**config.mk**
```make
export PLATFORM = ihp-sg13g2
export DESIGN_NAME = bin_to_bcd_seq
export DESIGN_NICKNAME = d
export VERILOG_FILES = /design/src/rtl/bcd_pkg.sv /design/src/rtl/bcd_add3.sv /design/src/rtl/bin_to_bcd_seq.sv
export SDC_FILE = /design/constraint.sdc
export NUM_CORES = 1
export LEC_CHECK = 0
export BUFFER_PORTS_ARGS = -buffer_cell sg13g2_buf_2
export CORE_MARGIN = 25
export CORE_UTILIZATION = 45
export DETAILED_ROUTE_END_ITERATION = 16
export PLACE_DENSITY = 0.68
export SYNTH_ARGS = -nofsm -noshare
export SYNTH_HDL_FRONTEND = slang
export SYNTH_SLANG_ARGS = --single-unit
```
**constraint.sdc**
```tcl
create_clock -name clk -period 1.1 [get_ports clk]
set_clock_uncertainty 0.1 [all_clocks]
set_input_delay 0.275 -clock clk [delete_from_list [all_inputs] [get_ports clk]]
set_output_delay 0.275 -clock clk [all_outputs]
set_load 0.02 [all_outputs]
```
**src/rtl/bcd_pkg.sv**
```systemverilog
// Shared definitions for the sequential binary-to-BCD display converter:
// display code constants, FSM state type and a digit-count helper.
package bcd_pkg;

   // Display codes understood by the downstream 7-segment decoders
   localparam logic [3:0] BCD_TRACO   = 4'hA;   // dash / minus sign
   localparam logic [3:0] BCD_F       = 4'hB;   // letter "F"
   localparam logic [3:0] BCD_APAGADO = 4'hF;   // blank position

   typedef enum logic [1:0] {
      IDLE = 2'd0,
      CONV = 2'd1,
      FMT  = 2'd2
   } bcd_state_t;

   // Minimum display positions (magnitude digits plus sign) for a signed
   // input of the given width: decimal digits of 2^(width-1), plus one.
   function automatic int bcd_min_digits(input int width);
      longint unsigned p;
      int              d;
      p = 64'd1 << (width - 1);
      d = 0;
      for (int k = 0; k < 20; k++) begin
         if (p != 64'd0) begin
            d = d + 1;
            p = p / 64'd10;
         end
      end
      return d + 1;
   endfunction

endpackage

```
**src/rtl/bcd_add3.sv**
```systemverilog
// Double-dabble correction cell: adds 3 to a BCD nibble that is 5 or more,
// so that the following left shift carries correctly into the next digit.
module bcd_add3 (
   input  logic [3:0] nib,
   output logic [3:0] adj
);

   // Conditional +3 correction
   always_comb begin
      if (nib >= 4'd5) begin
         adj = nib + 4'd3;
      end else begin
         adj = nib;
      end
   end

endmodule

```
**src/rtl/bin_to_bcd_seq.sv**
```systemverilog
// Iterative double-dabble converter: signed ALU result -> per-digit display
// codes (0-9 digit, A dash, B "F", F blank). Overflow shows as "OF".
// Optional build macro LEADING_ZERO_BLANK_EN blanks leading zeros and moves
// the minus sign next to the most significant displayed digit.
module bin_to_bcd_seq
   import bcd_pkg::*;
#(
   parameter int WIDTH  = 8,
   parameter int DIGITS = 4
) (
   input  logic                  clk,
   input  logic                  rst,
   input  logic                  start,
   input  logic [WIDTH-1:0]      value,
   input  logic                  ovf_in,
   output logic                  busy,
   output logic                  done,
   output logic [4*DIGITS-1:0]   digits_out
);

   localparam int ACC_W = 4 * (DIGITS - 1);
   localparam int CNT_W = $clog2(WIDTH + 1);

   // Reject configurations whose magnitude digits cannot hold 2^(WIDTH-1)
   if (DIGITS < bcd_min_digits(WIDTH)) begin : g_bad_digits
      $error("bin_to_bcd_seq: DIGITS too small for WIDTH");
   end

   bcd_state_t          state_r;
   bcd_state_t          next_s;
   logic [ACC_W-1:0]    acc_r;
   logic [ACC_W-1:0]    adj_s;
   logic [WIDTH-1:0]    mag_r;
   logic [WIDTH-1:0]    abs_s;
   logic [CNT_W-1:0]    cnt_r;
   logic                neg_r;
   logic                ovf_r;
   logic                busy_r;
   logic                done_r;
   logic [4*DIGITS-1:0] digits_r;
   logic [4*DIGITS-1:0] fmt_s;
`ifdef LEADING_ZERO_BLANK_EN
   logic                lead_s;
`endif

   // Per-nibble +3 correction of the accumulator
   for (genvar g = 0; g < DIGITS - 1; g++) begin : g_add3
      bcd_add3 u_add3 (
         .nib (acc_r[4*g +: 4]),
         .adj (adj_s[4*g +: 4])
      );
   end

   // Magnitude of the two's-complement input; the most negative value maps
   // to 2^(WIDTH-1), which still fits WIDTH unsigned bits
   always_comb begin
      if (value[WIDTH-1]) begin
         abs_s = ~value + {{(WIDTH-1){1'b0}}, 1'b1};
      end else begin
         abs_s = value;
      end
   end

   // Next-state logic
   always_comb begin
      next_s = state_r;
      case (state_r)
         IDLE: begin
            if (start) begin
               next_s = CONV;
            end else begin
               next_s = IDLE;
            end
         end
         CONV: begin
            if (cnt_r == {CNT_W{1'b0}}) begin
               next_s = FMT;
            end else begin
               next_s = CONV;
            end
         end
         FMT:     next_s = IDLE;
         default: next_s = IDLE;
      endcase
   end

   // Display code formatting of the finished accumulator
   always_comb begin
      fmt_s = {(4*DIGITS){1'b1}};
`ifdef LEADING_ZERO_BLANK_EN
      lead_s = 1'b1;
`endif
      if (ovf_r) begin
         fmt_s[7:4] = 4'h0;
         fmt_s[3:0] = BCD_F;
      end else begin
`ifdef LEADING_ZERO_BLANK_EN
         // Scan from the left; the first nonzero digit (or nibble 0) ends
         // the blanking run and gets the sign placed just left of it
         for (int i = DIGITS - 2; i >= 0; i--) begin
            if (lead_s && (acc_r[4*i +: 4] == 4'h0) && (i != 0)) begin
               fmt_s[4*i +: 4] = BCD_APAGADO;
            end else begin
               if (lead_s && neg_r) begin
                  fmt_s[4*(i+1) +: 4] = BCD_TRACO;
               end else begin
                  fmt_s[4*(i+1) +: 4] = fmt_s[4*(i+1) +: 4];
               end
               lead_s          = 1'b0;
               fmt_s[4*i +: 4] = acc_r[4*i +: 4];
            end
         end
`else
         fmt_s[ACC_W-1:0] = acc_r;
         if (neg_r) begin
            fmt_s[4*(DIGITS-1) +: 4] = BCD_TRACO;
         end else begin
            fmt_s[4*(DIGITS-1) +: 4] = BCD_APAGADO;
         end
`endif
      end
   end

   // State register, datapath and registered outputs
   always_ff @(posedge clk) begin
      if (rst) begin
         state_r  <= IDLE;
         acc_r    <= {ACC_W{1'b0}};
         mag_r    <= {WIDTH{1'b0}};
         cnt_r    <= {CNT_W{1'b0}};
         neg_r    <= 1'b0;
         ovf_r    <= 1'b0;
         busy_r   <= 1'b0;
         done_r   <= 1'b0;
         digits_r <= {(4*DIGITS){1'b1}};
      end else begin
         state_r <= next_s;
         done_r  <= 1'b0;
         case (state_r)
            IDLE: begin
               if (start) begin
                  mag_r  <= abs_s;
                  acc_r  <= {ACC_W{1'b0}};
                  cnt_r  <= CNT_W'(WIDTH);
                  neg_r  <= value[WIDTH-1];
                  ovf_r  <= ovf_in;
                  busy_r <= 1'b1;
               end
            end
            CONV: begin
               if (cnt_r != {CNT_W{1'b0}}) begin
                  acc_r <= {adj_s[ACC_W-2:0], mag_r[WIDTH-1]};
                  mag_r <= {mag_r[WIDTH-2:0], 1'b0};
                  cnt_r <= cnt_r - {{(CNT_W-1){1'b0}}, 1'b1};
               end
            end
            FMT: begin
               digits_r <= fmt_s;
               done_r   <= 1'b1;
               busy_r   <= 1'b0;
            end
            default: begin
               busy_r <= 1'b0;
            end
         endcase
      end
   end

   assign busy       = busy_r;
   assign done       = done_r;
   assign digits_out = digits_r;

endmodule
```
# Yosys cells after proc, flatten, opt, wreduce, memory -nomap -nowiden
# Cells that the tools add are included.
[totals] register_bits=46 latch_bits=0 ramBits=0 mem_bits_ro=0 input_bits=12 out_inout_bits=18 wordCells=52 n_memories=0
[classes] add_sub_neg=5 mul=0 div=0 n_lt_le_gt_ge=3 eq_ne=4 n_shift=0 muxes=22 bitwise=2 reduce_logical=7
[op_table] op="8-bit 2-to-1 mux" count=4
[op_table] op="12-bit 2-to-1 mux" count=2
[op_table] op="12-bit case mux with 2 select lines" count=1
[op_table] op="4-bit 2-to-1 mux" count=4
[op_table] op="8-bit case mux with 2 select lines" count=1
[op_table] op="4-bit by 3-bit >= comparator with 1-bit output, second input constant" count=3
[op_table] op="4-bit by 2-bit adder with 4-bit output, second input constant" count=2
[op_table] op="8-bit by 1-bit adder with 8-bit output, second input constant" count=1
[op_table] op="8-bit inverter" count=1
[op_table] op="4-bit case mux with 2 select lines" count=1
[op_table] op="7-bit 2-to-1 mux" count=1
[op_table] op="3-bit 2-to-1 mux" count=2
[op_table] op="4-bit logical NOT" count=1
[op_table] op="2-bit != test, second input constant" count=2
[op_table] op="2-bit case mux with 2 select lines" count=1
[op_table] op="2-bit AND reduction" count=2
[op_table] op="4-bit nonzero test" count=1
[op_table] op="4-bit by 1-bit subtractor with 4-bit output, second input constant" count=1
[op_table] op="3-bit by 2-bit adder with 3-bit output, second input constant" count=1
[op_table] op="1-bit 2-to-1 mux" count=3
[op_table] op="3-bit AND reduction" count=1
[op_table] op="2-bit by 1-bit equality test with 1-bit output, second input constant" count=1
[op_table] op="2-bit equality test, second input constant" count=1
[op_table] op="2-bit logical NOT" count=1
[op_table] op="other kinds (4)" count=4

# Depth between registers and ports, before layout
# Gate-level depths: netlist of the first run.
[depth] depth_word=5 mapped_depth=8 ltp_nobuf=4

# Modules after synthesis
# A second synthesis of the first run with hierarchy kept.
[hier_totals] cells_unflattened=267 hier_area_um2=4285.4
[modules_own_cells] module="bin_to_bcd_seq" n_inst=1 cells_per_inst=228 area_each_um2=3855.5 seq_area_each_um2=2106.5
[modules_own_cells] module="bcd_add3" n_inst=3 cells_per_inst=13 area_each_um2=143.3 seq_area_each_um2=0.0

# Worst setup path before layout of the first run
# No wires, ideal clock.
[synth_path] path_kind="input-to-reg" from="input value[0]" to="register mag_r[5]" setup_ns=0.119 t_arrival_ns=0.921 required_time_ns=0.881 path_slack_ns=-0.040 path_stages=4 n_path_buf=0 cell_sequence="nor4_1 -> mux2_1 -> a221oi_1 -> nand2b_1"
[synth_via] elab_chain_cells=5
[synth_rtl] item="start, declared" line="bin_to_bcd_seq.sv:14" source="input logic [WIDTH-1:0] value,"
[synth_rtl] item="8-bit inverter" line="bin_to_bcd_seq.sv:58" source="abs_s = ~value + {{(WIDTH-1){1'b0}}, 1'b1};"
[synth_rtl] item="8-bit by 1-bit adder with 8-bit output" line="bin_to_bcd_seq.sv:58"
[synth_rtl] item="8-bit 2-to-1 mux" line="bin_to_bcd_seq.sv:57" source="if (value[WIDTH-1]) begin"
[synth_rtl] item="8-bit 2-to-1 mux" line="bin_to_bcd_seq.sv:141" source="if (start) begin"
[synth_rtl] item="8-bit case mux with 2 select lines" line="bin_to_bcd_seq.sv:139" source="case (state_r)"
[synth_rtl] item="end signal, assigned" line="bin_to_bcd_seq.sv:129" source="mag_r <= {WIDTH{1'b0}};"
[synth_rtl] item="end signal, assigned" line="bin_to_bcd_seq.sv:142" source="mag_r <= abs_s;"
[synth_rtl] item="end signal, assigned" line="bin_to_bcd_seq.sv:153" source="mag_r <= {mag_r[WIDTH-2:0], 1'b0};"
[synth_rtl] item="end, declared" line="bin_to_bcd_seq.sv:33" source="logic [WIDTH-1:0] mag_r;"
# No other way between the ends. The select of a mux whose other input is x is not followed.
# A chain may end at the register's enable or synchronous reset.

# Final worst setup path of the first run
[layout_path] from="register cnt_r[1]" to="register mag_r[1]"
[layout_via] elab_chain_cells=3
[layout_rtl] item="start, declared" line="bin_to_bcd_seq.sv:35" source="logic [CNT_W-1:0] cnt_r;"
[layout_rtl] item="start signal, assigned" line="bin_to_bcd_seq.sv:130" source="cnt_r <= {CNT_W{1'b0}};"
[layout_rtl] item="start signal, assigned" line="bin_to_bcd_seq.sv:144" source="cnt_r <= CNT_W'(WIDTH);"
[layout_rtl] item="start signal, assigned" line="bin_to_bcd_seq.sv:154" source="cnt_r <= cnt_r - {{(CNT_W-1){1'b0}}, 1'b1};"
[layout_rtl] item="4-bit nonzero test" line="bin_to_bcd_seq.sv:151" source="if (cnt_r != {CNT_W{1'b0}}) begin"
[layout_rtl] item="2-bit != test (no line)"
[layout_rtl] item="3-bit AND reduction (no line)"
# No other way between the ends.

==> metrics.cfg, run 1 <==
[run_status]
status=finished with violations
violations=negative setup slack

[critical_path]
end_kind=flop
path_cells=or4_1 -> a22oi_1 -> buf_2 -> or2_1 -> o21ai_1
crit_buf_inv=1
crit_path_top_delay_cell=or4_1
arrival_ns=1.13
cp.required_ns=1.12
worstSetupPathType=reg2reg
cp_max_fo=5
cp_top_family=simple AND/OR/NAND/NOR gates
slowest_delay_ns=0.21
r2r_start=cnt_r[1]
crit_start=cnt_r[1]
start_kind=flop

[worst_hold_path]
hp-start=ovf_in
hold_class=in2reg

[floorplan]
die_w_um=147
core_area_um2=9070
num_rows=25
io_pins=30
die_y_um=147
fp.dieArea_um2=21500
taps=0
floorplan.initialDensity=0.465

[global_routing]
grt_use_total=0.0565
grt_pass1_vias=2250
grt_max_degree=9
antenna_found_initial=0
grt_first_pass_wirelength_um=13800
grt_overflow=0

[timing]
worst_slew_pin_slew_ns=0.175
slew_viol_final=0
whs_ns=0.116
finalHoldViolCount=0
min_period_ns=1.11
fin_crit_sh=1.01
maxSlewHeadroom=0.930
grt_setup_unrepaired=yes
fin_tns_setup_ns=-0.0261
fmaxAchievable_mhz=901
setup_viol=4
layout_setup_ws_ns=-0.00977
drv_fanout=0

[route]
first_iter_violations=147
avgViaCountPerCell=5.47
drt_wl_total_um=8370
drt_first_pass_iters=4
postRouteAntennaNets=0
drc=0
wl_per_cell_um=21.4
num_vias=2145

[cells_and_area]
fillers=532
synthToLayoutAreaGrowth_pct=28.5
final_core_util=0.597
antennaDiodeCount=0
drive_above_1_share=0.196
final_nets=401
final_cells=392

[clock_tree]
root_buffer=buf_4
clk_latency_ns=0.24
path_clk_slew_ns=0.05
clock_sinks=43
tritoncts=done
cts_buffers=9
htreeDepth=3
clockBufferDepth=2

[power_and_ir_drop]
p_sw_mw=0.628
swShare=0.191
power.leakage_nw=247
intPower_mw=2.66
p_clk_frac=0.206
vdd_drop_max_v=0.00977
comb_power_share=0.131
p_per_area_nw_per_um2=607
p_seq_frac=0.663

[synthesis]
syn_area_um2=4210
syn_avg_cell_area_um2=15.7
synth_cells=268
synth_warnings=1
synth_cell_types=31
synth_seq_area_share=0.500
ys_ff_latch=43

[place]
hpwlAfterDp_um=6330
placed_cells=370
place_ws_ns=-0.0616
place_congestion=0.486
numPortBuffers=27

[flow_run]
max_cap_violations=0

-- metrics by stage --
| step | area (um2) | total power, mW |
|---|---|---|
| 2_1_floorplan | 4550 | 2.44 |
| 3_3_place_gp | 5040 | 2.57 |
| 3_5_place_dp | 5040 | 2.58 |
| 4_1_cts | 5260 | 3.27 |
| 5_1_grt | 5420 | 3.43 |
| 6_report | 5420 | 3.29 |
-- cells by family (layout without fill, tap and decap cells) --
| kind of cell | count (synthesis) | count (layout) | share of synthesized area |
|---|---|---|---|
| muxes | 2 | 2 | 0.00861 |
| DFF | 43 | 43 | 0.500 |
| buffers and inverters | 29 | 109 | 0.0611 |
| xor gates and xnor gates | 4 | 4 | 0.0138 |
| and+or+nand+nor | 124 | 124 | 0.266 |
| other | 1 | 45 | 0.00172 |
| AOI/OAI and AO/OA | 65 | 65 | 0.149 |
-- layout by cell type, fill, tap and decap left out, drive strengths merged --
cell / netlist / layout
nand3: 23 / 23
or2: 4 / 4
nand3b: 4 / 4
nor4: 7 / 7
xnor2: 4 / 4
dfrbpq: 43 / 43
a22oi: 1 / 1
nand2b: 10 / 10
inv: 9 / 14
a21o: 2 / 2
or4: 3 / 3
buf: 20 / 95
and2: 4 / 4
and3: 3 / 3
tiehi: 1 / 45
mux2: 2 / 2
o21ai: 34 / 34
nor2: 20 / 20
nor2b: 3 / 3
nand2: 27 / 27
and4: 2 / 2
a21oi: 24 / 24
nand4: 4 / 4
nor3: 10 / 10
a221oi: 4 / 4
-- area by class of cell --
type                            instances  area (um2)  share of cell area
Multi-Input combinational cell        195        1910               0.352
Clock inverter                          5        27.2             0.00503
Inverter                                9        49.0             0.00905
Sequential cell                        43        2110               0.390
Tie cell                               45         327              0.0603
Clock buffer                            9         131              0.0241
Timing Repair Buffer                   86         864               0.159
-- tightest hold or removal path: cells and delay by family --
kind / cells / cell delay, ns
compound gates: 1 / 0.05
buf+inv: 1 / 0.06
simple gates: 1 / 0.03
-- power groups by stage --
stage / combinational [mW] / sequential, mW / clock (mW)
global placement: 0.375 / 2.20 / 0
detailed placement: 0.381 / 2.20 / 0
finish: 0.431 / 2.18 / 0.676
floorplan: 0.231 / 2.21 / 0
CTS: 0.397 / 2.18 / 0.697
global route: 0.479 / 2.18 / 0.772
-- routing by layer --
layer / routed length (um) / vias to the layer above / GRT usage
Metal1: - / 1175 / -
Metal2: 4600 / 930 / 0.150
Metal3: 3510 / 40 / 0.0842
Metal4: 265 / 0 / 0
Metal5: 0 / - / 0
-- synth_stat cells --
library cell  instances  share of area
a21o_1                2         0.0060
a21oi_1              23          0.050
a21oi_2               1         0.0034
a221oi_1              4          0.014
a22oi_1               1         0.0026
and2_1                4         0.0086
and3_1                3         0.0090
and4_1                2         0.0069
buf_1                12          0.021
buf_2                 4         0.0086
buf_4                 1         0.0034
buf_8                 3          0.017
dfrbpq_1             43           0.50
inv_1                 9          0.012
mux2_1                2         0.0086
nand2_1              27          0.046
nand2b_1             10          0.022
nand3_1              23          0.050
nand3b_1              4          0.012
nand4_1               4          0.010
nor2_1               19          0.033
nor2_2                1         0.0026
nor2b_1               1         0.0022
nor2b_2               2         0.0060
nor3_1               10          0.022
nor4_1                7          0.018
o21ai_1              34          0.073
or2_1                 4         0.0086
or4_1                 3          0.010
tiehi                 1         0.0017
xnor2_1               4          0.014
-- timing repair --
item | 4_1_cts | 5_1_grt
setup buffers | 3 | 5
endpoints found under the setup margin | 16 | 32
pin swaps | 1 | 17
gates resized for setup | 6 | 17
cloned | 0 | 0
hold buffers | 0 | 0
-- state kept, by name (all words and copies together) (netlist names) --
signal      cells
acc_r          12
busy            1
cnt_r           4
digits_out     13
done            1
mag_r           8
neg_r           1
ovf_r           1
state_r         2
-- worst paths after layout --
path | end | slack (ns) | cells after the start
setup / recovery | mag_r[1] | -0.01 | 5
hold / removal | ovf_r | 0.12 | 3
setup reg to reg | mag_r[1] | -0.01 | 5
hold reg to reg | busy | 0.20 | 2
No activity file was read; power rests on OpenSTA's default activity.
==> run 2: changes to the inputs <==
- CELL_PAD_IN_SITES_DETAIL_PLACEMENT: default -> 0
- CELL_PAD_IN_SITES_GLOBAL_PLACEMENT: default -> 2
- CORE_UTILIZATION: 45 -> 34
- PLACE_DENSITY: 0.68 -> default
- PLACE_DENSITY_LB_ADDON: default -> 0.1
==> run 2 against run 1 <==
Net effect: the run still ends with negative setup slack unresolved; count of clock-buffer cells in the layout unchanged; die area rose by 21%; first-iteration DRC count fell by 46%; power rose by 0.71%; maximum frequency shrank 3.2%; clock power increased by 2%; sequential share of layout area fell by 0.35 points; critical path type unchanged.
==> metrics.cfg, run 2 (synthesized netlist as in run 1, its figures left out) <==
[run_status]
status=finished with violations  ; unchanged
violations=negative setup slack  ; unchanged

[place]
placed_area_um2=5070  ; was 5040 um2
place_congestion=0.493  ; was 0.486
place_ws_ns=-0.116  ; was -0.0616 ns
hpwlAfterDp_um=6720  ; was 6330 um
placed_cells=375  ; was 370
numPortBuffers=27  ; unchanged

[global_routing]
antenna_found_initial=0  ; unchanged
grt_first_pass_wirelength_um=13800  ; about the same
grt_max_degree=9  ; unchanged
grt_use_total=0.0463  ; was 0.0565
grt_pass1_vias=2278  ; was 2,250
grt_overflow=0  ; unchanged

[cells_and_area]
layout_commonest_cell=tiehi  ; unchanged
seqCellArea_um2=2110  ; unchanged
multiInputGateArea_um2=1920  ; was 1910 um2
final_cell_mix=tiehi, buf_2, dfrbpq_1  ; was tiehi, dfrbpq_1, buf_2
antennaDiodeCount=0  ; unchanged
final_nets=407  ; was 401
synthToLayoutAreaGrowth_pct=29.7  ; was 28.5%
fillers=794  ; was 532
final_design_area_no_fill_um2=5460  ; was 5420 um2
drive_above_1_share=0.209  ; was 0.196
final_cells=398  ; was 392
largest_reg_flops=13  ; unchanged

[critical_path]
cp.required_ns=1.12  ; about the same
end_kind=flop  ; unchanged
cp_max_fo=7  ; was 5
arrival_ns=1.17  ; was 1.13 ns
worstSetupPathType=reg2reg  ; unchanged
start_kind=flop  ; unchanged
r2r_cells=6  ; was 5
path_cells=or4_1 -> a22oi_1 -> buf_2 -> buf_1 -> nand3_1 -> nand2b_1  ; was or4_1 -> a22oi_1 -> buf_2 -> or2_1 -> o21ai_1
slowest_delay_ns=0.22  ; was 0.21 ns
r2r_start=cnt_r[3]  ; was cnt_r[1]
crit_start=cnt_r[3]  ; was cnt_r[1]
crit_path_top_delay_cell=or4_1  ; unchanged

[clock_tree]
clock_sinks=43  ; unchanged
ctsHoldBuffers=0  ; unchanged
tritoncts=done  ; unchanged
root_buffer=buf_4  ; unchanged
cts_buffers=9  ; unchanged
clockBufferDepth=2  ; unchanged
clk_latency_ns=0.23  ; was 0.24 ns
path_clk_slew_ns=0.05  ; about the same
htreeDepth=3  ; unchanged

[timing]
worst_slew_pin_slew_ns=0.192  ; was 0.175 ns
drv_fanout=0  ; unchanged
fin_crit_sh=1.04  ; was 1.01
grt_setup_unrepaired=yes  ; unchanged
fmaxAchievable_mhz=872  ; was 901 MHz
finalHoldViolCount=0  ; unchanged
maxSlewHeadroom=0.923  ; was 0.930
setup_viol=9  ; was 4
layout_setup_ws_ns=-0.0463  ; was -0.00977 ns
slew_viol_final=0  ; unchanged
min_period_ns=1.15  ; was 1.11 ns

[floorplan]
fp.dieArea_um2=26000  ; was 21,500 um2
die_w_um=161  ; was 147 um
core_area_um2=12200  ; was 9070 um2
taps=0  ; unchanged
die_y_um=161  ; was 147 um
floorplan.initialDensity=0.347  ; was 0.465
num_rows=29  ; was 25
io_pins=30  ; unchanged

[route]
drc=0  ; unchanged
wl_per_cell_um=21.4  ; about the same
drt_wl_total_um=8520  ; was 8370 um
avgViaCountPerCell=5.47  ; about the same
num_vias=2177  ; was 2,145
first_iter_violations=80  ; was 147
drt_first_pass_iters=4  ; unchanged
postRouteAntennaNets=0  ; unchanged

[worst_hold_path]
hold_class=in2reg  ; unchanged
hp-start=ovf_in  ; unchanged
hold_path_depth=3  ; unchanged

[power_and_ir_drop]
p_total_mw=3.31  ; was 3.29 mW
p_per_area_nw_per_um2=606  ; was 607 nW/um2
vdd_drop_max_v=0.0158  ; was 0.00977 V
power.leakage_nw=434  ; was 247 nW

[flow_run]
max_cap_violations=0  ; unchanged

-- run 2: path summary, 6_finish.rpt --
check                           slack [ns]       end
worst max register to register       -0.05  mag_r[5]
worst min register to register        0.20  mag_r[2]
worst min-delay path                  0.11     ovf_r
worst max-delay path                 -0.05  mag_r[5]
-- run 2: worst max-delay path, delay by kind of cell (launching register included) --
family	cells	cell delay (ns)
AND/OR/NAND/NOR	3	0.33
AO/OA/AOI/OAI	1	0.17
flip-flops	1	0.18
buffers and inverters	2	0.25
-- run 2: cell type report --
cell class,instances,share of cell area
clock inverters,5,0.00498
clock buffers,9,0.0239
tie cells,45,0.0598
inverters,9,0.00896
multi-input cells,195,0.352
flip-flops and latches,43,0.386
repair buffers,92,0.164
-- run 2: metrics by stage --
step	hold WS [ns]	setup TNS, ns	util
floorplan	0.165	0	-
global placement	0.186	-0.667	0.417
detailed placement	0.187	-0.781	0.417
CTS	0.105	-0.182	0.436
global route	0.108	-1.06	0.450
finish	0.115	-0.130	0.450
-- run 2: routing by layer --
metal	GRT usage	part of all wire	up-vias	wire, um
Metal3	0.0755	0.46	31	3910
Metal1	-	-	1186	-
Metal2	0.114	0.53	960	4490
Metal5	0	0	-	0
Metal4	0	0.014	0	120
-- run 2: repair_timing --
action	4_1_cts	5_1_grt
gates resized for setup	9	20
endpoints found under the setup margin	18	36
setup buffers	2	8
cloned	0	0
pin swaps	8	7
-- run 2: report_power, final --
group	total (mW)	internal, mW	switching (mW)
Combinational	0.445	0.206	0.239
Clock	0.690	0.315	0.375
Sequential	2.17	2.15	0.0281
==> run 3: changes to the inputs <==
- ABC_AREA: default -> 1
==> run 3 against run 2 <==
Net effect: the flow still finishes with violations (negative setup slack); critical path type unchanged; power increased by 8.3%; clock power decreased by 0.6%; first-iteration DRC count decreased by 26%.
==> metrics.cfg, run 3 <==
[power_and_ir_drop]
intPower_mw=2.80  ; was 2.67 mW
p_per_area_nw_per_um2=720  ; was 606 nW/um2
p_sw_mw=0.781  ; was 0.642 mW
power.leakage_nw=414  ; was 434 nW
p_seq_frac=0.638  ; was 0.657
p_clk_frac=0.191  ; was 0.208
p_total_mw=3.59  ; was 3.31 mW
swShare=0.218  ; was 0.194
comb_power_share=0.170  ; was 0.134
vdd_drop_max_v=0.00694  ; was 0.0158 V

[floorplan]
floorplan.initialDensity=0.350  ; was 0.347
core_area_um2=11400  ; was 12,200 um2
die_y_um=158  ; was 161 um
taps=0  ; unchanged
die_w_um=158  ; was 161 um
io_pins=30  ; unchanged
fp.dieArea_um2=25000  ; was 26,000 um2
num_rows=28  ; was 29

[synthesis]
synthTopCellsByArea=dfrbpq_1, a21oi_1, nand2_1  ; was dfrbpq_1, o21ai_1, a21oi_1
yosysTopAreaCell=dfrbpq_1  ; unchanged
ys_ff_latch=43  ; unchanged
syn_avg_cell_area_um2=15.2  ; was 15.7 um2
synth_common_cells=a21oi_1, dfrbpq_1, nand2_1  ; was dfrbpq_1, o21ai_1, nand2_1
synth_cells=262  ; was 268
synth_warnings=1  ; unchanged
synth_cell_types=24  ; was 31
syn_area_um2=3980  ; was 4210 um2
synth_top_cell_area_share=0.529  ; was 0.500
yosysMostFrequentCell=a21oi_1  ; was dfrbpq_1
synth_ff_type=dfrbpq_1  ; unchanged
synth_seq_area_share=0.529  ; was 0.500

[flow_run]
max_cap_violations=0  ; unchanged

[route]
avgViaCountPerCell=5.20  ; was 5.47
drt_wl_total_um=7470  ; was 8520 um
postRouteAntennaNets=0  ; unchanged
drt-metal2-wl_um=4060  ; was 4490 um
topRoutingLayerUsed=Metal4  ; unchanged
drc=0  ; unchanged
wl_metal3_um=3370  ; was 3910 um
drt_first_pass_iters=4  ; unchanged
wl_per_cell_um=20.1  ; was 21.4 um
wl_metal4_um=39  ; was 120 um
first_iter_violations=59  ; was 80
num_vias=1929  ; was 2,177

[critical_path]
r2r_start=state_r[1]  ; was cnt_r[3]
start_kind=flop  ; unchanged
end_kind=flop  ; unchanged
worstSetupPathType=reg2reg  ; unchanged
arrival_ns=1.10  ; was 1.17 ns
cp.required_ns=1.09  ; was 1.12 ns
cp_max_fo=6  ; was 7
crit_start=state_r[1]  ; was cnt_r[3]

[cells_and_area]
largest_reg_flops=13  ; unchanged
layout_commonest_cell=a21oi_1  ; was tiehi
antennaDiodeCount=0  ; unchanged
final_nets=380  ; was 407
final_cell_mix=a21oi_1, tiehi, dfrbpq_1  ; was tiehi, buf_2, dfrbpq_1
multiInputGateArea_um2=1560  ; was 1920 um2
fillers=739  ; was 794
seqCellArea_um2=2110  ; about the same
drive_above_1_share=0.183  ; was 0.209
synthToLayoutAreaGrowth_pct=25.0  ; was 29.7%

[clock_tree]
tritoncts=done  ; unchanged
cts_buffers=9  ; unchanged
root_buffer=buf_4  ; unchanged
clockBufferDepth=2  ; unchanged
htreeDepth=3  ; unchanged
ctsHoldBuffers=0  ; unchanged
path_clk_slew_ns=0.05  ; about the same
clock_sinks=43  ; unchanged
clk_latency_ns=0.23  ; about the same

[timing]
maxSlewHeadroom=0.922  ; was 0.923
finalHoldViolCount=0  ; unchanged
setup_viol=1  ; was 9
whs_ns=0.145  ; was 0.115 ns
worst_slew_pin_slew_ns=0.196  ; was 0.192 ns
slew_viol_final=0  ; unchanged
fin_tns_setup_ns=-0.00354  ; was -0.130 ns
min_period_ns=1.10  ; was 1.15 ns
grt_setup_unrepaired=yes  ; unchanged
fin_crit_sh=1.00  ; was 1.04
fmaxAchievable_mhz=906  ; was 872 MHz
layout_setup_ws_ns=-0.00354  ; was -0.0463 ns
drv_fanout=0  ; unchanged

[global_routing]
grt_first_pass_wirelength_um=11900  ; was 13,800 um
grt_overflow=0  ; unchanged
antenna_found_initial=0  ; unchanged
grt_max_degree=9  ; unchanged
grt_use_total=0.0432  ; was 0.0463
grt_pass1_vias=1997  ; was 2,278

[place]
hpwlAfterDp_um=5740  ; was 6720 um
numPortBuffers=27  ; unchanged
place_congestion=0.473  ; was 0.493

[run_status]
violations=negative setup slack  ; unchanged
status=finished with violations  ; unchanged

[worst_hold_path]
hold_class=in2reg  ; unchanged
hp-start=ovf_in  ; unchanged

run 3: changes by cell type after synthesis, moves of 7 or more:
cell / delta
a22oi_1: +7
a21oi_1: +28
inv_1: +18
nand3_1: -12
nor3_1: -7
nand2_1: +13
o21ai_1: -10
nand2b_1: -10
run 3: cell type report:
class | count | area share
flip-flops and latches | 43 | 0.424
multi-input cells | 171 | 0.313
repair buffers | 67 | 0.129
tie cells | 45 | 0.0656
inverters | 31 | 0.0361
clock buffers | 9 | 0.0262
clock inverters | 5 | 0.00547
run 3: cells by family (layout without fill, tap and decap cells):
family,Yosys count,after routing,share of synthesized area
AO/OA/AOI/OAI,87,87,0.206
XOR/XNOR,4,4,0.0146
buffers and inverters,47,112,0.0883
other,1,45,0.00182
flip-flops,43,43,0.529
AND/OR/NAND/NOR,80,80,0.160
run 3: repair_timing:
action                                  in CTS  in global routing
endpoints found under the setup margin      10                 23
setup buffers                                3                  5
gates resized for setup                      1                 13
pin swaps                                    0                 14
run 3: power by group through the flow:
stage | logic [mW] | registers, mW | clock network (mW)
after detailed placement | 0.567 | 2.31 | 0
after global routing | 0.696 | 2.30 | 0.785
after floorplan | 0.372 | 2.33 | 0
final | 0.610 | 2.29 | 0.686
after CTS | 0.590 | 2.29 | 0.718
after global placement | 0.567 | 2.31 | 0
run 3: worst paths after layout:
check                     to  slack [ns]  cells after the start
setup / recovery    cnt_r[2]      -0.004                      7
hold / removal         ovf_r        0.15                      3
setup reg to reg    cnt_r[2]      -0.004                      7
hold reg to reg   state_r[1]        0.20                      2
run 3: metrics by stage:
step / instances / utilization / setup slack [ns] / cell area, um2
floorplan: 306 / - / 0.0435 / 4300
global placement: 350 / 0.413 / -0.0534 / 4700
detailed placement: 350 / 0.413 / -0.0638 / 4700
CTS: 367 / 0.430 / 0.00560 / 4900
global route: 371 / 0.438 / -0.102 / 4980
finish: 371 / 0.438 / -0.00354 / 4980
run 3: worst max-delay path, stage by stage, from the launching register on:
cell	delay, ns
dfrbpq_2	0.20
inv_2	0.04
nand3_1	0.12
nand2_2	0.11
buf_2	0.10
buf_1	0.06
a21oi_1	0.08
nor4_2	0.14
run 3: metal layers:
metal / vias up / global-route usage
Metal5: - / 0
Metal4: 0 / 0
Metal3: 15 / 0.0724
Metal2: 835 / 0.104
Metal1: 1079 / -
